Note: the PDK is modified. The flow below ran on ASAP7 with modified .lib files, in which the cells' delays, pin capacitances and power were randomly rescaled. The results are therefore not those of the original ASAP7. The other PDK files (.lef, .gds, wire RC) are unchanged.

[config.mk]
export PLATFORM = asap7
export DESIGN_NAME = regbus_cmd_master
export DESIGN_NICKNAME = d
export VERILOG_FILES = /design/src/rtl/regbus_cmd_master_pkg.sv /design/src/rtl/regbus_tx_ser.sv /design/src/rtl/regbus_cmd_master.sv
export SDC_FILE = /design/constraint.sdc
export NUM_CORES = 1
export LEC_CHECK = 0
export BUFFER_PORTS_ARGS = -buffer_cell BUFx2_ASAP7_75t_R
export CAP_MARGIN = 25
export CORE_ASPECT_RATIO = 1.25
export CORE_MARGIN = 1.2
export CORE_UTILIZATION = 47
export CORNER = WC
export DETAILED_ROUTE_END_ITERATION = 8
export HOLD_SLACK_MARGIN = 10.0
export PLACE_DENSITY = 0.81
export REMOVE_ABC_BUFFERS = 1
export SYNTH_ARGS = -nofsm -noshare
export SYNTH_HDL_FRONTEND = slang
export SYNTH_HIERARCHICAL = 1
export SYNTH_MINIMUM_KEEP_SIZE = 0
export SYNTH_SLANG_ARGS = --single-unit
export TNS_END_PERCENT = 50
export WC_NLDM_LIB_FILES = /design/modified/asap7sc7p5t_AO_RVT_SS_nldm_211120.lib /design/modified/asap7sc7p5t_INVBUF_RVT_SS_nldm_220122.lib /design/modified/asap7sc7p5t_OA_RVT_SS_nldm_211120.lib /design/modified/asap7sc7p5t_SIMPLE_RVT_SS_nldm_211120.lib /design/modified/asap7sc7p5t_SEQ_RVT_SS_nldm_220123.lib
[constraint.sdc]
# times in ps, capacitances in fF
create_clock -name i_clk -period 670 [get_ports i_clk]
set_clock_uncertainty 20 [all_clocks]
set_input_delay 67 -clock i_clk [delete_from_list [all_inputs] [get_ports i_clk]]
set_output_delay 67 -clock i_clk [all_outputs]
set_load 2 [all_outputs]
[src/rtl/regbus_cmd_master_pkg.sv]
// Shared definitions for the byte-stream register-bus command master.
package regbus_cmd_master_pkg;

    localparam logic [7:0] OP_WR = 8'h57;
    localparam logic [7:0] OP_RD = 8'h52;

    typedef enum logic [2:0] {
        IDLE,
        ADDR,
        WDATA,
        WRITE,
        RD_WAIT,
        TX
    } state_t;

    function automatic int byte_cnt_w(input int nb);
        return $clog2(nb + 1);
    endfunction

endpackage

[src/rtl/regbus_tx_ser.sv]
// Loads a bus word and streams it out MSB byte first over valid/ready.
module regbus_tx_ser
    import regbus_cmd_master_pkg::*;
#(
    parameter int DATAW = 8
) (
    input  logic             i_clk,
    input  logic             i_rst,
    input  logic             load,
    input  logic [DATAW-1:0] word,
    output logic             tx_valid,
    output logic [7:0]       tx_data,
    input  logic             tx_ready,
    output logic             done
);

    localparam int NB   = DATAW / 8;
    localparam int CNTW = byte_cnt_w(NB);

    logic [DATAW-1:0] shreg;
    logic [CNTW-1:0]  left;
    logic             hs;

    assign hs      = tx_valid & tx_ready;
    assign tx_data = shreg[DATAW-1 -: 8];
    assign done    = hs && (left == CNTW'(1));

    always_ff @(posedge i_clk) begin
        if (i_rst) begin
            shreg    <= '0;
            left     <= '0;
            tx_valid <= 1'b0;
        end else if (load) begin
            shreg    <= word;
            left     <= CNTW'(NB);
            tx_valid <= 1'b1;
        end else if (hs) begin
            shreg <= shreg << 8;
            left  <= left - 1'b1;
            if (left == CNTW'(1))
                tx_valid <= 1'b0;
        end
    end

endmodule

[src/rtl/regbus_cmd_master.sv]
// Framed byte-stream command decoder driving a simple register bus.
// Writes: 0x57, addr, NB data bytes.  Reads: 0x52, addr -> NB response bytes.
//
// state   | meaning
// --------+-----------------------------------------------------------
// IDLE    | waiting for an opcode; unknown opcodes pulse o_err
// ADDR    | waiting for the address byte
// WDATA   | shifting in NB write-data bytes
// WRITE   | o_we asserted for this single cycle
// RD_WAIT | counting out slave read latency, then capturing i_rdata
// TX      | response bytes streaming out of the serializer
module regbus_cmd_master
    import regbus_cmd_master_pkg::*;
#(
    parameter int DATAW  = 8,
    parameter int RD_LAT = 1
) (
    input  logic             i_clk,
    input  logic             i_rst,
    input  logic             i_rx_valid,
    input  logic [7:0]       i_rx_data,
    output logic             o_rx_ready,
    output logic             o_tx_valid,
    output logic [7:0]       o_tx_data,
    input  logic             i_tx_ready,
    output logic             o_we,
    output logic [7:0]       o_addr,
    output logic [DATAW-1:0] o_wdata,
    input  logic [DATAW-1:0] i_rdata,
    output logic             o_err
);

    localparam int NB   = DATAW / 8;
    localparam int CNTW = byte_cnt_w(NB);
    localparam int LATW = $clog2(RD_LAT + 1);

    state_t             state;
    logic               is_wr;
    logic [CNTW-1:0]    byte_cnt;
    logic [LATW-1:0]    lat_cnt;
    logic               rx_hs;
    logic [DATAW+7:0]   wdata_shift;
    logic               tx_load;
    logic               tx_done;

    // Held low through reset so nothing is accepted while the FSM is being cleared.
    assign o_rx_ready  = !i_rst && (state == IDLE || state == ADDR || state == WDATA);
    assign rx_hs       = i_rx_valid && o_rx_ready;
    assign wdata_shift = {o_wdata, i_rx_data};
    assign tx_load     = (state == RD_WAIT) && (lat_cnt == '0);

    always_ff @(posedge i_clk) begin
        if (i_rst) begin
            state    <= IDLE;
            is_wr    <= 1'b0;
            byte_cnt <= '0;
            lat_cnt  <= '0;
            o_we     <= 1'b0;
            o_err    <= 1'b0;
            o_addr   <= '0;
            o_wdata  <= '0;
        end else begin
            o_we  <= 1'b0;
            o_err <= 1'b0;
            case (state)
                IDLE: begin
                    if (rx_hs) begin
                        if (i_rx_data == OP_WR) begin
                            is_wr <= 1'b1;
                            state <= ADDR;
                        end else if (i_rx_data == OP_RD) begin
                            is_wr <= 1'b0;
                            state <= ADDR;
                        end else begin
                            o_err <= 1'b1;
                        end
                    end
                end
                ADDR: begin
                    if (rx_hs) begin
                        o_addr   <= i_rx_data;
                        byte_cnt <= '0;
                        lat_cnt  <= LATW'(RD_LAT);
                        state    <= is_wr ? WDATA : RD_WAIT;
                    end
                end
                WDATA: begin
                    if (rx_hs) begin
                        o_wdata <= wdata_shift[DATAW-1:0];
                        if (byte_cnt == CNTW'(NB - 1)) begin
                            o_we  <= 1'b1;
                            state <= WRITE;
                        end else begin
                            byte_cnt <= byte_cnt + 1'b1;
                        end
                    end
                end
                WRITE: state <= IDLE;
                RD_WAIT: begin
                    if (lat_cnt == '0)
                        state <= TX;
                    else
                        lat_cnt <= lat_cnt - 1'b1;
                end
                TX: begin
                    if (tx_done)
                        state <= IDLE;
                end
                default: state <= IDLE;
            endcase
        end
    end

    regbus_tx_ser #(
        .DATAW(DATAW)
    ) u_tx_ser (
        .i_clk   (i_clk),
        .i_rst   (i_rst),
        .load    (tx_load),
        .word    (i_rdata),
        .tx_valid(o_tx_valid),
        .tx_data (o_tx_data),
        .tx_ready(i_tx_ready),
        .done    (tx_done)
    );

endmodule
[asap7_excerpts/config.mk]
# Some lines of asap7/config.mk
# The design's config.mk overrides what is set with ?=.
export DONT_USE_CELLS          = *x1p*_ASAP7* *xp*_ASAP7*
export DONT_USE_CELLS          += SDF* ICG*
export MIN_ROUTING_LAYER       ?= M2
export MIN_CLK_ROUTING_LAYER   ?= M4
export MAX_ROUTING_LAYER       ?= M7
[asap7_excerpts/tech.lef]
# Some lines of asap7/lef/asap7_tech_1x_201209.lef
LAYER M1
  TYPE ROUTING ;
  DIRECTION VERTICAL ;
  PITCH 0.036 ;
  WIDTH 0.018 ;
END M1
LAYER M2
  TYPE ROUTING ;
  DIRECTION HORIZONTAL ;
  WIDTH 0.018 ;
  PITCH 0.045 0.036 ;
END M2
LAYER M3
  TYPE ROUTING ;
  DIRECTION VERTICAL ;
  PITCH 0.036 ;
  WIDTH 0.018 ;
END M3
LAYER M4
  TYPE ROUTING ;
  DIRECTION HORIZONTAL ;
  PITCH 0.048 ;
  WIDTH 0.024 ;
END M4
LAYER M5
  TYPE ROUTING ;
  DIRECTION VERTICAL ;
  PITCH 0.048 ;
  WIDTH 0.024 ;
END M5
LAYER M6
  TYPE ROUTING ;
  DIRECTION HORIZONTAL ;
  PITCH 0.064 ;
  WIDTH 0.032 ;
END M6
LAYER M7
  TYPE ROUTING ;
  DIRECTION VERTICAL ;
  PITCH 0.064 ;
  WIDTH 0.032 ;
  TYPE ROUTING ;
  DIRECTION VERTICAL ;
END M7
# Some lines of asap7/lef/asap7sc7p5t_28_R_1x_220121a.lef
SITE asap7sc7p5t
  CLASS CORE ;
  SIZE 0.054 BY 0.270 ;
END asap7sc7p5t
[asap7_excerpts/setRC.tcl]
# Some lines of asap7/setRC.tcl
# Resistance in kohm and capacitance in fF, per um of wire. Final timing uses extracted values instead.
set_layer_rc -layer M2 -resistance 4.62311E-02 -capacitance 1.84542E-01
set_layer_rc -layer M3 -resistance 3.63251E-02 -capacitance 1.53955E-01
set_layer_rc -layer M4 -resistance 2.03083E-02 -capacitance 1.89434E-01
set_layer_rc -layer M5 -resistance 1.93005E-02 -capacitance 1.71593E-01
set_layer_rc -layer M6 -resistance 1.18619E-02 -capacitance 1.76146E-01
set_layer_rc -layer M7 -resistance 1.25311E-02 -capacitance 1.47030E-01
set_wire_rc -signal -resistance 3.23151E-02 -capacitance 1.73323E-01
set_wire_rc -clock -resistance 5.13971E-02 -capacitance 1.44549E-01
[asap7_excerpts/modified/cells.lib]
/* modified .lib (not the original values) */
/* An excerpt, not the whole library; the values are the modified ones that the flow read. Cells:
   for some kinds of gate, the type with the most instances after synthesis of run 1. Some cells of
   the worst setup path after synthesis of run 1 are included. Some of that path's arcs have their
   delay table, with only the index points near the path's slews and loads. Of an arc's conditions,
   only those that set its delay on the path are kept. The other tables are samples, cut to their
   first index points. All files have the units and conditions of the first. Other cells, attributes
   and tables are omitted. */
/* /design/modified/asap7sc7p5t_AO_RVT_SS_nldm_211120.lib (modified) */
library (asap7sc7p5t_AO_RVT_SS_nldm_211120) {
  delay_model : table_lookup;
  capacitive_load_unit (1,ff);
  leakage_power_unit : "1pW";
  time_unit : "1ps";
  voltage_unit : "1V";
  input_threshold_pct_fall : 50;
  input_threshold_pct_rise : 50;
  nom_voltage : 0.63;
  output_threshold_pct_fall : 50;
  output_threshold_pct_rise : 50;
  slew_lower_threshold_pct_fall : 10;
  slew_lower_threshold_pct_rise : 10;
  slew_upper_threshold_pct_fall : 90;
  slew_upper_threshold_pct_rise : 90;
  lu_table_template (delay_template_7x7_x1) {
    variable_1 : input_net_transition;
    variable_2 : total_output_net_capacitance;
  }
  cell (AO21x1_ASAP7_75t_R) {
    area : 0.08748;
    leakage_power () {
      value : 718.006;
    }
    pin (Y) {
      direction : output;
      function : "(A1 * A2) + (B)";
      timing () {
        related_pin : "A1";
        timing_sense : positive_unate;
        timing_type : combinational;
        cell_rise (delay_template_7x7_x1) {
          index_1 ("5, 10");
          index_2 ("0.72, 1.44");
          values ( \
            "26.9834, 32.7253", \
            "28.3643, 34.1096" \
          );
        }
      }
    }
    pin (A1) {
      direction : input;
      capacitance : 0.401315;
    }
    pin (A2) {
      direction : input;
      capacitance : 0.412037;
    }
    pin (B) {
      direction : input;
      capacitance : 0.41273;
    }
  }
}
/* /design/modified/asap7sc7p5t_INVBUF_RVT_SS_nldm_220122.lib (modified) */
library (asap7sc7p5t_INVBUF_RVT_SS_nldm_211120) {
  lu_table_template (delay_template_7x7_x1) {
    variable_1 : input_net_transition;
    variable_2 : total_output_net_capacitance;
  }
  power_lut_template (power_template_7x7_x1) {
    variable_1 : input_transition_time;
    variable_2 : total_output_net_capacitance;
  }
  cell (BUFx3_ASAP7_75t_R) {
    area : 0.08748;
    leakage_power () {
      value : 1329.56;
    }
    pin (Y) {
      direction : output;
      function : "A";
    }
    pin (A) {
      direction : input;
      capacitance : 0.499551;
    }
  }
  cell (BUFx6f_ASAP7_75t_R) {
    area : 0.1458;
    pin (Y) {
      direction : output;
      function : "A";
      timing () {
        related_pin : "A";
        timing_sense : positive_unate;
        timing_type : combinational;
        cell_rise (delay_template_7x7_x1) {
          index_1 ("20, 40, 80");
          index_2 ("2.88, 5.76, 11.52, 23.04");
          values ( \
            "43.8317, 50.1421, 61.337, 82.6782", \
            "54.9012, 61.1715, 72.5276, 93.8537", \
            "70.4982, 77.0952, 88.6126, 110.022" \
          );
        }
      }
    }
    pin (A) {
      direction : input;
      capacitance : 0.951354;
    }
  }
  cell (INVx1_ASAP7_75t_R) {
    area : 0.04374;
    leakage_power () {
      value : 516.225;
    }
    pin (Y) {
      direction : output;
      function : "!A";
      internal_power () {
        related_pin : "A";
        rise_power (power_template_7x7_x1) {
          index_1 ("5, 10, 20");
          index_2 ("0.72, 1.44");
          values ( \
            "0.0661561, 0.0671774", \
            "0.0642649, 0.0657206", \
            "0.062098, 0.0631044" \
          );
        }
      }
    }
    pin (A) {
      direction : input;
      capacitance : 0.625067;
    }
  }
  cell (INVx5_ASAP7_75t_R) {
    area : 0.10206;
    pin (Y) {
      direction : output;
      function : "!A";
      timing () {
        related_pin : "A";
        timing_sense : negative_unate;
        timing_type : combinational;
        cell_fall (delay_template_7x7_x1) {
          index_1 ("20, 40");
          index_2 ("2.88, 5.76");
          values ( \
            "12.5104, 16.2477", \
            "16.7345, 22.1187" \
          );
        }
      }
    }
    pin (A) {
      direction : input;
      capacitance : 2.91361;
    }
  }
}
/* /design/modified/asap7sc7p5t_OA_RVT_SS_nldm_211120.lib (modified) */
library (asap7sc7p5t_OA_RVT_SS_nldm_211120) {
  lu_table_template (delay_template_7x7_x1) {
    variable_1 : input_net_transition;
    variable_2 : total_output_net_capacitance;
  }
  power_lut_template (power_template_7x7_x1) {
    variable_1 : input_transition_time;
    variable_2 : total_output_net_capacitance;
  }
  cell (OA211x2_ASAP7_75t_R) {
    area : 0.11664;
    leakage_power () {
      value : 1279.49;
    }
    pin (Y) {
      direction : output;
      function : "(A1 * B * C) + (A2 * B * C)";
      timing () {
        related_pin : "C";
        timing_sense : positive_unate;
        timing_type : combinational;
        when : "(A1 * A2 * B)";
        cell_fall (delay_template_7x7_x1) {
          index_1 ("10, 20");
          index_2 ("1.44, 2.88");
          values ( \
            "98.4183, 109.286", \
            "104.243, 115.128" \
          );
        }
      }
      internal_power () {
        related_pin : "C";
        when : "(!A1 * A2 * B)";
        rise_power (power_template_7x7_x1) {
          index_1 ("5, 10, 20");
          index_2 ("1.44, 2.88, 5.76");
          values ( \
            "0.152856, 0.156862, 0.162557", \
            "0.152138, 0.156155, 0.161903", \
            "0.150872, 0.155208, 0.160876" \
          );
        }
      }
    }
    pin (A1) {
      direction : input;
      capacitance : 0.466094;
    }
    pin (A2) {
      direction : input;
      capacitance : 0.495845;
    }
    pin (B) {
      direction : input;
      capacitance : 0.37589;
    }
    pin (C) {
      direction : input;
      capacitance : 0.386411;
    }
  }
}
/* /design/modified/asap7sc7p5t_SIMPLE_RVT_SS_nldm_211120.lib (modified) */
library (asap7sc7p5t_SIMPLE_RVT_SS_nldm_211120) {
  lu_table_template (delay_template_7x7_x1) {
    variable_1 : input_net_transition;
    variable_2 : total_output_net_capacitance;
  }
  cell (AND2x2_ASAP7_75t_R) {
    area : 0.08748;
    leakage_power () {
      value : 880.799;
    }
    pin (Y) {
      direction : output;
      function : "(A * B)";
    }
    pin (A) {
      direction : input;
      capacitance : 0.366947;
    }
    pin (B) {
      direction : input;
      capacitance : 0.402118;
    }
  }
  cell (AND4x1_ASAP7_75t_R) {
    area : 0.10206;
    pin (Y) {
      direction : output;
      function : "(A * B * C * D)";
      timing () {
        related_pin : "C";
        timing_sense : positive_unate;
        timing_type : combinational;
        cell_rise (delay_template_7x7_x1) {
          index_1 ("40, 80, 160");
          index_2 ("0.72, 1.44, 2.88");
          values ( \
            "63.8159, 72.1153, 86.1149", \
            "72.4236, 80.9536, 95.329", \
            "86.0146, 94.8708, 109.422" \
          );
        }
      }
    }
    pin (A) {
      direction : input;
      capacitance : 0.45351;
    }
    pin (B) {
      direction : input;
      capacitance : 0.418972;
    }
    pin (C) {
      direction : input;
      capacitance : 0.415993;
    }
    pin (D) {
      direction : input;
      capacitance : 0.431714;
    }
  }
  cell (NAND2x1_ASAP7_75t_R) {
    area : 0.08748;
    leakage_power () {
      value : 611.94;
    }
    pin (Y) {
      direction : output;
      function : "(!A) + (!B)";
      timing () {
        related_pin : "A";
        timing_sense : negative_unate;
        timing_type : combinational;
        cell_rise (delay_template_7x7_x1) {
          index_1 ("5, 10");
          index_2 ("0.72, 1.44");
          values ( \
            "29.5886, 38.9707", \
            "32.8386, 42.3013" \
          );
        }
      }
    }
    pin (A) {
      direction : input;
      capacitance : 0.952646;
    }
    pin (B) {
      direction : input;
      capacitance : 0.952177;
    }
  }
  cell (NOR3x2_ASAP7_75t_R) {
    area : 0.2916;
    leakage_power () {
      value : 1402.54;
    }
    pin (Y) {
      direction : output;
      function : "(!A * !B * !C)";
      timing () {
        related_pin : "B";
        timing_sense : negative_unate;
        timing_type : combinational;
        cell_rise (delay_template_7x7_x1) {
          index_1 ("40, 80, 160");
          index_2 ("1.44, 2.88");
          values ( \
            "47.9331, 58.7473", \
            "56.1122, 69.3794", \
            "63.3305, 80.841" \
          );
        }
      }
    }
    pin (A) {
      direction : input;
      capacitance : 2.50344;
    }
    pin (B) {
      direction : input;
      capacitance : 2.43679;
    }
    pin (C) {
      direction : input;
      capacitance : 2.24021;
    }
  }
  cell (OR3x1_ASAP7_75t_R) {
    area : 0.08748;
    leakage_power () {
      value : 781.131;
    }
    pin (Y) {
      direction : output;
      function : "(A) + (B) + (C)";
      timing () {
        related_pin : "A";
        timing_sense : positive_unate;
        timing_type : combinational;
        cell_rise (delay_template_7x7_x1) {
          index_1 ("5, 10, 20");
          index_2 ("0.72, 1.44, 2.88");
          values ( \
            "28.4912, 35.709, 49.5399", \
            "31.0741, 38.3274, 52.2234", \
            "36.2251, 43.4399, 57.178" \
          );
        }
      }
    }
    pin (A) {
      direction : input;
      capacitance : 0.571146;
    }
    pin (B) {
      direction : input;
      capacitance : 0.531339;
    }
    pin (C) {
      direction : input;
      capacitance : 0.531881;
    }
  }
  cell (XOR2x2_ASAP7_75t_R) {
    area : 0.16038;
    leakage_power () {
      value : 1909.09;
    }
    pin (Y) {
      direction : output;
      function : "(A * !B) + (!A * B)";
      timing () {
        related_pin : "A";
        timing_sense : positive_unate;
        timing_type : combinational;
        when : "!B";
        cell_rise (delay_template_7x7_x1) {
          index_1 ("5, 10, 20");
          index_2 ("1.44, 2.88, 5.76");
          values ( \
            "54.4263, 64.4861, 81.8192", \
            "56.8262, 66.8645, 84.1853", \
            "60.9603, 70.9983, 88.2912" \
          );
        }
      }
    }
    pin (A) {
      direction : input;
      capacitance : 0.754057;
    }
    pin (B) {
      direction : input;
      capacitance : 0.802029;
    }
  }
}
/* /design/modified/asap7sc7p5t_SEQ_RVT_SS_nldm_220123.lib (modified) */
library (asap7sc7p5t_SEQ_RVT_SS_nldm_220123) {
  lu_table_template (delay_template_7x7) {
    variable_1 : input_net_transition;
    variable_2 : total_output_net_capacitance;
  }
  power_lut_template (passive_power_template_7x1) {
    variable_1 : input_transition_time;
  }
  cell (DFFHQNx1_ASAP7_75t_R) {
    area : 0.2916;
    leakage_power () {
      value : 2424.14;
    }
    pin (QN) {
      direction : output;
      function : "IQN";
      timing () {
        related_pin : "CLK";
        timing_sense : non_unate;
        timing_type : rising_edge;
        cell_rise (delay_template_7x7) {
          index_1 ("5, 10");
          index_2 ("2.88, 5.76");
          values ( \
            "133.57, 165.237", \
            "136.282, 167.943" \
          );
        }
      }
    }
    pin (CLK) {
      direction : input;
      capacitance : 0.406441;
      internal_power () {
        when : "(!D * !QN)";
        fall_power (passive_power_template_7x1) {
          index_1 ("5, 10, 20");
          values ( \
            "0.469354, 0.467167, 0.462906" \
          );
        }
      }
    }
    pin (D) {
      direction : input;
      capacitance : 0.477501;
    }
    ff (IQN,IQNN) {
      clocked_on : "CLK";
      next_state : "!D";
    }
  }
}
The following results are with the modified .lib, not the original.
; ---- Word level (Yosys, flattened, before mapping)
; Cells that the tools add are included.
[totals]
ff_bits = 34
output_inout_bits = 28
elab_cells = 82
[op_classes]
add_sub_neg = 3
n_eq_ne = 13
n_mux = 28
bitwise = 5
n_reduce_logical = 22
[ops]
columns = cell, count
row1 = $mux W3, 9
row2 = $eq A8 B7 Y1 const B, 2
row3 = $mux W8, 2
row4 = $pmux W3 S5, 1
row5 = $mux W1, 14
row6 = $ne A2 B2 Y1 const B, 6
row7 = $reduce_bool A2 Y1, 5
row8 = $reduce_and A2 Y1, 4
row9 = $reduce_and A7 Y1, 1
row10 = $eq A3 B3 Y1 const B, 2
row11 = $reduce_and A3 Y1, 2
row12 = $logic_and A1 B1 Y1, 4
row13 = $not A1 Y1, 4
row14 = $pmux W1 S2, 2
row15 = $reduce_or A4 Y1, 1
row16 = $eq A3 B1 Y1 const B, 1
row17 = $eq A3 B2 Y1 const B, 1
row18 = $logic_not A3 Y1, 1
row19 = $ne A3 B1 Y1 const B, 1
row20 = $reduce_or A3 Y1, 1
row21 = $logic_or A1 B1 Y1, 2
row22 = $sub A1 B1 Y1 const B, 2
row23 = $add A1 B1 Y1 const B, 1
row24 = $and A1 B1 Y1, 1
row25 = $logic_not A1 Y1, 1

; ---- Longest topological paths before layout
; Gate-level depths: netlist of run 1.
[depth]
ltp_word = 7
ltp_mapped = 9

; ---- Hierarchy
; Netlist of run 1, hierarchy kept.
[by_module_without_submodules]
columns = module, instances, cells_per_inst, area_each_um2
row1 = regbus_cmd_master, 1, 155, 18.677
row2 = regbus_tx_ser, 1, 55, 7.057

; ---- Least setup slack after synthesis of run 1
; Ideal clock, no wire load.
[synth_path]
kind = reg2reg
startpoint = register state[0]
endpoint = register u_tx_ser.left
arrival_time_ps = 586.1
required_time_ps = 604.5
setup_slack_ps = 18.4
stages_incl_launch_ff = 8
path_buffers = 3
synth_period_minus_slack_ps = 651.6
cell_sequence = DFFHQNx1 -> BUFx2 -> AND4x1 -> BUFx2 -> BUFx6f -> INVx5 -> OA211x2 -> NOR3x2
[synth_via]
elab_chain_len = 3
[synth_rtl]
columns = item, line
row1 = from (decl), regbus_cmd_master.sv:37  ; state_t state;
row2 = from (signal assigned), regbus_cmd_master.sv:84  ; state <= is_wr ? WDATA : RD_WAIT;
row3 = $eq A3 B3 Y1 (*), regbus_cmd_master.sv:50  ; assign tx_load = (state == RD_WAIT) && (lat_cnt == '0);
row4 = $logic_and A1 B1 Y1 (*), regbus_cmd_master.sv:50
row5 = named net tx_load, regbus_cmd_master.sv:43  ; logic tx_load;
row6 = $mux W1 / $reduce_bool A2 Y1 (equally long branches), -
row7 = to (signal assigned), regbus_tx_ser.sv:35  ; left <= CNTW'(NB);
row8 = to (signal assigned), regbus_tx_ser.sv:39  ; left <= left - 1'b1;
row9 = to (decl), regbus_tx_ser.sv:21  ; logic [CNTW-1:0] left;
; The timed path passes the listed nets; every way through them passes the cells marked *.
; A chain may end at the register's enable or synchronous reset.

; ---- Worst setup path after layout of run 1
[layout_path]
startpoint = register state[2]
endpoint = register is_wr
[layout_via]
elab_chain_len = 6
[layout_rtl]
columns = item, line
row1 = $eq A3 B1 Y1 / $logic_not A3 Y1 (equally long branches), "regbus_cmd_master.sv:47, regbus_cmd_master.sv:65"
row2 = $logic_or A1 B1 Y1 (2 in series), regbus_cmd_master.sv:47  ; assign o_rx_ready = !i_rst && (state == IDLE || state == ADDR || state == WDATA);
row3 = $logic_and A1 B1 Y1, regbus_cmd_master.sv:47
row4 = $logic_and A1 B1 Y1, regbus_cmd_master.sv:48  ; assign rx_hs = i_rx_valid && o_rx_ready;
row5 = $reduce_and A3 Y1 (no source line) (*), -
row6 = to (signal assigned), regbus_cmd_master.sv:55  ; is_wr <= 1'b0;
row7 = to (signal assigned), regbus_cmd_master.sv:69  ; is_wr <= 1'b1;
row8 = to (signal assigned), regbus_cmd_master.sv:72  ; is_wr <= 1'b0;
row9 = to (decl), regbus_cmd_master.sv:38  ; logic is_wr;
; Mark *: on every way between the ends. The rest lies on a longest branch, timed or not.

; ---- The excerpt's cells in the synthesized netlist of run 1
[synth_cells_by_type]
columns = cell_type, count, total_area_um2
row1 = INVx1, 40, 1.750
row2 = DFFHQNx1, 33, 9.623
row3 = OA211x2, 27, 3.149
row4 = NAND2x1, 19, 1.662
row5 = BUFx3, 11, 0.962
row6 = AND2x2, 10, 0.875
row7 = BUFx6f, 6, 0.875
row8 = AO21x1, 5, 0.437
row9 = OR3x1, 5, 0.437
row10 = XOR2x2, 2, 0.321
row11 = AND4x1, 2, 0.204
row12 = NOR3x2, 1, 0.292
row13 = INVx5, 1, 0.102
row14 = other types (18), 48, 5.045
row15 = total, 210, 25.734

; ---- Cell delays on the worst setup path before layout of run 1
; Ideal clock, no wire load.
[synth_launch]
kind = reg2reg
launch_clk_at_ps = 0.0
[synth_arcs]
columns = cell_type, pins, edge_in_out, in_slew_ps, load_fF, arc_delay_ps
row1 = DFFHQNx1, CLK -> QN, rise -> rise, 0.0, 3.44, 137.0
row2 = BUFx2, A -> Y, rise -> rise, 99.5, 5.20, 107.1
row3 = AND4x1, C -> Y, rise -> rise, 74.6, 0.43, 67.8
row4 = BUFx2, A -> Y, rise -> rise, 25.9, 0.95, 50.6
row5 = BUFx6f, A -> Y, rise -> rise, 23.1, 6.37, 53.0
row6 = INVx5, A -> Y, rise -> fall, 36.0, 3.82, 17.6
row7 = OA211x2, C -> Y, fall -> fall, 17.6, 2.44, 110.4
row8 = NOR3x2, B -> Y, fall -> rise, 51.2, 0.48, 42.5
[synth_path_end]
arrival_time_ps = 586.1
required_time_ps = 604.5
setup_slack_ps = 18.4

The following results are with the modified .lib, not the original.
==> results of run 1 <==
-- cell type report --
class	instances	area share, %
clock inverter	2	0.381
clock buffer	6	1.43
tap	60	5.71
timing repair buffer	77	19.2
inverter	43	6.52
sequential	33	31.4
multi-input combinational	103	35.4
-- path summary, 6_finish.rpt --
path	from	endpoint	depth (start not counted)
max	state[2]	is_wr	6
max reg2reg	state[2]	is_wr	6
min	i_rst	u_tx_ser/left	3
min reg2reg	is_wr	is_wr	2
-- registers in the layout, summed over array words and instances, names as in the netlist --
register           flops
o_we                   1
u_tx_ser/tx_valid      1
u_tx_ser/tx_data       8
o_err                  1
o_addr                 8
u_tx_ser/left          1
is_wr                  1
o_wdata                8
lat_cnt                1
state                  3
-- stage by stage --
stage          util (%)  power [mW]
6_report           57.9      0.0772
5_1_grt            57.9      0.0795
4_1_cts            57.5      0.0775
3_5_place_dp       53.4      0.0548
3_3_place_gp       53.4      0.0548
2_1_floorplan         -      0.0518
-- synth_stat cells, drive strengths merged --
master / number / area, sq um
OR3: 5 / 0.437
INV: 43 / 2.00
DFFHQN: 33 / 9.62
AOI21: 2 / 0.233
AND2: 10 / 0.875
XOR2: 2 / 0.321
OAI22: 1 / 0.146
NOR2: 1 / 0.0875
AND5: 1 / 0.117
OR4: 5 / 0.539
OA211: 27 / 3.15
AOI221: 1 / 0.204
NAND2: 20 / 1.81
AND3: 5 / 0.437
AO21: 5 / 0.437
AO32: 1 / 0.117
OR2: 1 / 0.0875
NOR3: 1 / 0.292
AND4: 3 / 0.321
OA21: 12 / 1.22
BUF: 31 / 3.28
-- worst max-delay path, delay by kind of cell (launching register included) --
| kind | cells | cell delay, ps |
|---|---|---|
| and+or+nand+nor | 5 | 365 |
| DFF | 1 | 159 |
| buffers and inverters | 1 | 71 |
-- power groups by stage --
stage / Sequential, mW / Clock (mW) / Combinational [mW]
after detailed placement: 0.0497 / 0 / 0.00514
after global placement: 0.0497 / 0 / 0.00513
final: 0.0477 / 0.0227 / 0.00682
after floorplan: 0.0497 / 0 / 0.00211
after global routing: 0.0478 / 0.0245 / 0.00716
after CTS: 0.0477 / 0.0231 / 0.00672
-- metal layers --
metal | wire [um] | up-vias
M1 | - | 771
M2 | 161 | 959
M3 | 232 | 89
M4 | 39 | 39
M5 | 37 | 0
M6 | 0 | 0
M7 | 0 | -
-- cell families after synthesis --
logic type	after synthesis	synth area share [%]
flip-flops	33	37.4
buffers and inverters	74	20.5
XOR/XNOR	2	1.25
AO/OA/AOI/OAI	49	21.4
AND/OR/NAND/NOR	52	19.4
-- what timing repair did --
item | 4_1_cts | 5_1_grt
pin swaps | 0 | 0
gates cloned | 0 | 0
setup buffers | 2 | 1
endpoints found under the hold margin | 27 | 1
hold buffers | 19 | 1
endpoints found under the setup margin | 1 | 1
==> summary.txt, run 1 <==
Detailed routing
  • Routed vias: 1858
  • WL per Instance: 1.45 um
  • Routed WL: 471 um
  • # DRC: 0
  • 1st-iter DRT viols: 48
  • DR vias/cell: 5.73
  • Initial DRT Pass Iterations: 2
  • Final ANT Viol Nets: 0

STA
  • Slew @ Worst Pin: 153 ps
  • Final hold viol count: 0
  • Tmin final: 647 ps
  • Unrepaired setup endpoints after global routing: false
  • Max_slew headroom: 52.2%
  • Final worst-path cycle share: 96.5%
  • Final setup vio count: 0
  • Post-route worst setup slack: 23.4 ps
  • Max Freq: 1550 MHz
  • Hold slack: 20.4 ps
  • Setup_tns: 0 ps
  • Fin. max-slew vios: 0

GRT
  • Vias in the first global route: 1717
  • First-pass GRT wire length: 744 um
  • Total global-route track usage: 6.13%
  • M4 Use GR: 2.10%
  • GR Overflow Total: 0
  • GR Util M2: 11.8%
  • Largest net degree at the start of global routing: 24
  • Global routing usage on M3: 12.4%
  • Busiest grt layer: M3

Placement
  • Placer Congestion: 0.493
  • Placed cell count: 293
  • Buffers on Ports: 47
  • DP Area: 28.2 sq um
  • HPWL after detailed placement: 338 um
  • Pre-CTS WS: 57.2 ps

Clock tree
  • Clock sinks: 33
  • Clk buf depth: 2
  • CTS Root Cell: BUFx2
  • Clk Latency, worst-skew pair: 130 ps
  • H-tree depth: 2
  • CTS tree: built
  • Cts bufs inserted: 5
  • Clock slew at reported path FFs: 73 ps
  • Cts repair resizes: 0

Logic synthesis
  • Mapped Avg Cell Area: 0.123 sq um
  • Number of cells produced by synthesis: 210
  • Synth warnings: 33
  • Register area share after synthesis: 37.4%
  • FF+latch count, synth: 33
  • Post-Syn Area: 25.7 sq um
  • Synth cell types: 31

Floorplanning
  • Starting density of the core: 48.6%
  • Core footprint: 52.9 sq um
  • Die X: 9.02 um
  • FP Rows: 30
  • Die Y-Extent: 10.7 um
  • Die area: 96.2 sq um
  • # IOs: 48

Status
  • Status: complete, no violations

Power
  • PD cells: 2520 mW/mm^2
  • Sw Ratio: 22.3%
  • Clock Power Share: 29.4%
  • Sequential power share: 61.8%
  • Int Power: 0.0598 mW
  • Gate power share: 8.8%
  • Worst VDD drop: 811 uV
  • NetSw: 0.0172 mW
  • P_leak: 263 nW

Critical path
  • Req. time, crit path: 750 ps
  • CP Cell Sequence: BUFx6f > NAND2x1 > OR4x2 > OR4x1 > NAND2x1 > AND4x1
  • Worst setup path class: reg -> reg
  • Worst setup EP type: register
  • Worst setup SP type: register
  • CP most frequent cell: NAND2x1
  • Largest stage delay, worst path: 159 ps
  • Slowest stage cell on the critical path: DFFHQNx1
  • Critical Path AT: 726 ps
  • Maximum fanout along the worst path: 4
  • R2R Setup Slk: 23 ps

Layout
  • Final nets: 283
  • Layout Cell Area excl Fill: 30.6 sq um
  • Commonest non-fill, non-tap cell in the layout: BUFx2
  • # fillers: 282
  • Fin cells: 324
  • Area added between synthesis and finish: 19.0%
  • Share of cells above drive strength 1: 54.9%
  • Most frequent cells in the layout: BUFx2, INVx1, DFFHQNx1
  • Multi-input gate area: 10.8 sq um
  • FF+latch area: 9.62 sq um
  • Antenna cells: 0

Worst hold path
  • Min-Delay Path Class: in -> reg

Job
  • Max Cap Viol: 0
(Power assumes the default switching activity.)
==> inputs of run 2 (changes only) <==
==> constraint.sdc (replaced) <==
# times in ps, capacitances in fF
create_clock -name i_clk -period 670 [get_ports i_clk]
set_clock_uncertainty 20 [all_clocks]
set_input_delay 33.5 -clock i_clk [delete_from_list [all_inputs] [get_ports i_clk]]
set_output_delay 33.5 -clock i_clk [all_outputs]
set_load 2 [all_outputs]
The following results are with the modified .lib, not the original.
==> run 2 against run 1 <==
Net effect: critical path depth fell by 1; global-route usage rose by 0.39 points; die area did not move; fmax rose by 0.87%; worst hold slack improved by 1.5 ps; first-iteration DRC count rose by 8.3%; worst setup slack improved by 5.6 ps; routed wire length rose by 3.8%; sequential power barely moved; register-to-register slack improved by 6 ps; sequential share of layout area fell by 1.3 points; non-clock buffer count rose by 16; critical endpoint unchanged; largest cell class unchanged; largest power group unchanged; highest routed layer unchanged.
==> summary.txt, run 2 (synthesis results as in run 1) <==
Layout
  • # fillers: 252
  • FF+latch area: 9.62 sq um
  • Multi-input gate area: 10.8 sq um
  • Most frequent cells in the layout: BUFx2, INVx1, DFFHQNx1
  • Share of cells above drive strength 1: 57.5%
  • Commonest non-fill, non-tap cell in the layout: BUFx2
  • Layout Cell Area excl Fill: 32.0 sq um
  • Area added between synthesis and finish: 24.3%
  • Antenna cells: 0
  • Final nets: 299

Critical path
  • CP Cell Sequence: NAND2x1 > OR4x2 > OR4x1 > NAND2x1 > AND4x1
  • R2R Setup Slk: 29 ps
  • Worst r2r path cells: 5
  • Slowest stage cell on the critical path: DFFHQNx1
  • Worst setup path class: reg -> reg
  • RR Startpoint: state[2]
  • Worst path bufs/invs: 0
  • Reg-to-Reg End: is_wr
  • Largest stage delay, worst path: 186 ps
  • CP most frequent cell: NAND2x1
  • Worst setup SP type: register
  • Worst setup EP type: register
  • Critical Path AT: 724 ps
  • Req. time, crit path: 753 ps
  • Crit path max-delay family: simple AND/OR/NAND/NOR gates
  • Maximum fanout along the worst path: 7

STA
  • Final setup vio count: 0
  • Max Freq: 1560 MHz
  • Tmin final: 641 ps
  • Slew @ Worst Pin: 152 ps
  • Max_slew headroom: 52.5%
  • Unrepaired setup endpoints after global routing: false
  • Fin. max-slew vios: 0
  • Final hold viol count: 0
  • Setup_tns: 0 ps
  • Final worst-path cycle share: 95.7%

Power
  • NetSw: 0.0181 mW
  • Gate power share: 9.0%
  • Clock Power Share: 38.7%
  • PD cells: 2860 mW/mm^2
  • Int Power: 0.0730 mW
  • P_leak: 270 nW
  • Sw Ratio: 19.8%
  • Worst VDD drop: 1370 uV
  • Sequential power share: 52.2%

Detailed routing
  • DR vias/cell: 5.62
  • # DRC: 0
  • 1st-iter DRT viols: 52
  • WL M4: 39 um
  • DRT M2 WL: 170 um
  • M3 WL post-DR: 248 um
  • WL per Instance: 1.44 um
  • Routed vias: 1911
  • Initial DRT Pass Iterations: 4
  • Final ANT Viol Nets: 0
  • Routed WL: 489 um

Placement
  • DP Area: 28.2 sq um
  • Buffers on Ports: 47
  • Placer Congestion: 0.496
  • HPWL after detailed placement: 332 um

Floorplanning
  • Die area: 96.2 sq um
  • Starting density of the core: 48.6%
  • Die Y-Extent: 10.7 um
  • # IOs: 48
  • Core footprint: 52.9 sq um
  • FP Rows: 30
  • Die X: 9.02 um

Worst hold path
  • Hold Path Depth: 3
  • Hold path start: i_rx_data[0]
  • Hold Path Sink: o_addr[0]
  • Min-Delay Path Class: in -> reg

Clock tree
  • Clk Latency, worst-skew pair: 132 ps
  • H-tree depth: 2
  • Clock sinks: 33
  • Clk buf depth: 2
  • CTS Root Cell: BUFx2
  • Clock slew at reported path FFs: 79 ps
  • Cts repair resizes: 0
  • Cts bufs inserted: 5
  • CTS tree: built

GRT
  • Vias in the first global route: 1834
  • Largest net degree at the start of global routing: 25
  • Total global-route track usage: 6.52%
  • GR Overflow Total: 0
  • First-pass GRT wire length: 801 um

Status
  • Status: complete, no violations

Job
  • Max Cap Viol: 0
[run 2: what timing repair did]
item,CTS,global route
hold buffers,38,2
hold endpoints to repair,30,2
setup buffers,0,0
[run 2: per-stage QoR]
step                      cells  setup WS, ps  hold slack, ps  util, %  total power [mW]
after CTS                   338          28.1            10.1     60.2            0.0919
after detailed placement    292          50.8            78.7     53.2            0.0547
after global placement      292          53.8            78.9     53.2            0.0547
after floorplan             179         -4.89           -1.93        -            0.0518
after global routing        340          11.4            12.7     60.4            0.0938
final                       340          29.0            21.9     60.4            0.0914
[run 2: tightest hold or removal path, stage by stage]
cell and delay (ps):
BUFx2 38, BUFx2 61, OA211x2 90
[run 2: worst max-delay path by stage]
stage	from	end	slack (ps)	cells past startpoint
finish	state[2]	is_wr	29	5
global route	state[2]	o_rx_ready	11	3
CTS	state[2]	o_rx_ready	28	3
detailed placement	i_rst	o_addr[1]	51	6
global placement	state[2]	is_wr	54	5
floorplan	state[0]	o_wdata[5]	-5	4
[run 2: layer usage]
metal  track usage [%]  up-vias  share of wire, %
M7                   0        -                 0
M6                   0        0                 0
M5                3.07        0               6.3
M4                2.10       36               8.0
M3                13.8      106                51
M2                12.8      966                35
M1                   -      803                 -
[run 2: area by class of cell]
class | count | area share, %
clock buffer | 6 | 2.51
clock inverter | 2 | 0.365
inverter | 43 | 6.24
multi-input combinational | 103 | 33.9
sequential | 33 | 30.1
tap | 60 | 5.47
timing repair buffer | 93 | 21.5
[run 2: power by group through the flow]
stage	Sequential [mW]	Combinational [mW]	Clock, mW
final	0.0477	0.00827	0.0354
after global routing	0.0478	0.00868	0.0373
after CTS	0.0478	0.00804	0.0361
after detailed placement	0.0497	0.00502	0
after global placement	0.0497	0.00500	0
after floorplan	0.0497	0.00211	0
==> inputs of run 3 (changes only) <==
--- a/config.mk
+++ b/config.mk
@@ -7,2 +7,3 @@
 export LEC_CHECK = 0
+export ABC_AREA = 1
 export BUFFER_PORTS_ARGS = -buffer_cell BUFx2_ASAP7_75t_R
==> constraint.sdc (replaced) <==
# times in ps, capacitances in fF
create_clock -name i_clk -period 670 [get_ports i_clk]
set_clock_uncertainty 20 [all_clocks]
set_input_delay 67 -clock i_clk [delete_from_list [all_inputs] [get_ports i_clk]]
set_output_delay 67 -clock i_clk [all_outputs]
set_load 2 [all_outputs]
The following results are with the modified .lib, not the original.
==> run 3 against run 2 <==
Net effect: cell count is 7.6% higher; non-clock buffer count is 7 lower; first-iteration DRC count is 77% lower; highest routed layer unchanged; register-to-register slack better by 7 ps.
==> summary.txt, run 3 <==
Status
  • Status: complete, no violations

Layout
  • FF+latch area: 9.62 sq um
  • Final nets: 326
  • # fillers: 290
  • Area added between synthesis and finish: 28.7%
  • Antenna cells: 0
  • Multi-input gate area: 12.0 sq um
  • Most frequent cells in the layout: BUFx2, INVx1, AOI21x1
  • Commonest non-fill, non-tap cell in the layout: BUFx2
  • Share of cells above drive strength 1: 37.9%

Logic synthesis
  • Synth top area cells: DFFHQNx1, AOI21x1, INVx1
  • Number of cells produced by synthesis: 222
  • Share of the synthesized area in the top cell type: 36.5%
  • Yosys top cell by area: DFFHQNx1
  • Synth cell types: 21
  • FF+latch count, synth: 33
  • Top FF cell, synth: DFFHQNx1
  • Post-synth top cells: INVx1, AOI21x1, DFFHQNx1
  • Post-Syn Area: 26.3 sq um
  • Most common cell in the netlist: INVx1
  • Synth async-reset ratio: 0%
  • Synth warnings: 33
  • Mapped Avg Cell Area: 0.119 sq um
  • Register area share after synthesis: 36.5%

Critical path
  • Worst setup SP type: register
  • Reg-to-Reg End: u_tx_ser/tx_data[1]
  • R2R Setup Slk: 36 ps
  • Worst setup EP type: register
  • Worst setup path class: reg -> reg
  • Critical Path AT: 719 ps
  • Req. time, crit path: 755 ps
  • RR Startpoint: state[1]
  • Worst r2r path cells: 6
  • Maximum fanout along the worst path: 13

GRT
  • Global routing usage on M3: 14.6%
  • M4 Use GR: 3.99%
  • Busiest grt layer: M3
  • Largest net degree at the start of global routing: 31
  • GR Util M2: 11.2%
  • First-pass GRT wire length: 814 um
  • GR Overflow Total: 0
  • Vias in the first global route: 1975
  • Total global-route track usage: 6.60%

Detailed routing
  • Routed vias: 1938
  • WL per Instance: 1.31 um
  • DR vias/cell: 5.30
  • 1st-iter DRT viols: 12
  • Routed WL: 481 um
  • # DRC: 0
  • Final ANT Viol Nets: 0
  • Initial DRT Pass Iterations: 2

Floorplanning
  • Die area: 97.9 sq um
  • # IOs: 48
  • FP Rows: 30
  • Die X: 9.09 um
  • Die Y-Extent: 10.8 um
  • Core footprint: 53.8 sq um
  • Starting density of the core: 48.9%

STA
  • Final hold viol count: 0
  • Final worst-path cycle share: 94.6%
  • Unrepaired setup endpoints after global routing: false
  • Final setup vio count: 0
  • Fin. max-slew vios: 0
  • Max_slew headroom: 28.2%
  • Setup_tns: 0 ps
  • Slew @ Worst Pin: 230 ps
  • Tmin final: 634 ps
  • Max Freq: 1580 MHz
  • Hold slack: 14.8 ps

Job
  • Max Cap Viol: 0

Worst hold path
  • Hold Path Depth: 5
  • Hold Path Sink: o_addr[6]
  • Hold path start: i_rx_data[6]
  • Min-Delay Path Class: in -> reg

Power
  • Worst VDD drop: 795 uV
  • PD cells: 3260 mW/mm^2
  • P_leak: 249 nW
  • Final Power: 0.110 mW

Placement
  • Buffers on Ports: 47
  • Placer Congestion: 0.501
  • HPWL after detailed placement: 353 um

Clock tree
  • CTS Root Cell: BUFx2
  • Clock sinks: 33
  • Post-CTS setup buffers: 0
  • Cts repair resizes: 0
  • Cts bufs inserted: 5
  • H-tree depth: 2
  • CTS tree: built
  • Clock slew at reported path FFs: 77 ps
  • Clk buf depth: 2
  • Clk Latency, worst-skew pair: 132 ps
-- run 3: worst max path at each step --
stage / from / endpoint / depth (start not counted)
global placement: state[1] / u_tx_ser/tx_data[1] / 5
detailed placement: state[1] / u_tx_ser/tx_data[4] / 5
global route: state[1] / u_tx_ser/tx_data[7] / 6
floorplan: state[0] / u_tx_ser/tx_data[0] / 4
CTS: state[1] / u_tx_ser/tx_data[4] / 6
finish: state[1] / u_tx_ser/tx_data[1] / 6
-- run 3: cell families (layout without fill, tap and decap cells) --
group / after synthesis / count (layout) / share of synthesized area, %
buffers and inverters: 81 / 165 / 17.8
flip-flops: 33 / 33 / 36.5
AND/OR/NAND/NOR: 38 / 38 / 13.3
AO/OA/AOI/OAI: 70 / 70 / 32.3
-- run 3: report_power, final --
group / switching, mW / internal, mW
Combinational: 0.0116 / 0.0101
Sequential: 0.00101 / 0.0507
Clock: 0.0143 / 0.0225
-- run 3: per-layer routing --
layer  share of wire, %  wire length [um]
M2                   35               167
M3                   51               247
M4                   11                51
M5                  3.1                15
M6                    0                 0
M7                    0                 0
-- run 3: cell type report --
type / count / share of cell area (%)
well taps: 60 / 5.16
flip-flops and latches: 33 / 28.4
repair buffers: 86 / 18.8
clock buffers: 7 / 2.71
inverters: 72 / 9.42
multi-input cells: 108 / 35.5
-- run 3: repair_timing --
action                                  CTS  global route
endpoints found under the setup margin    0             0
endpoints found under the hold margin    30             2
hold buffers                             33             2
-- run 3: critical path: stages (launching register included) --
cell and delay (ps):
DFFHQNx1 177, AND2x2 76, AND3x1 103, BUFx6f 102, NAND2x1 46, AOI21x1 22
BUFx2 62
-- run 3: metrics by stage --
step	util, %	cells	instance area [sq um]	worst slack, ps
after floorplan	-	213	24.8	110
after global placement	56.6	324	30.4	120
after detailed placement	56.6	324	30.4	108
after CTS	62.7	364	33.8	41.0
after global routing	63.0	366	33.9	13.4
final	63.0	366	33.9	36.2
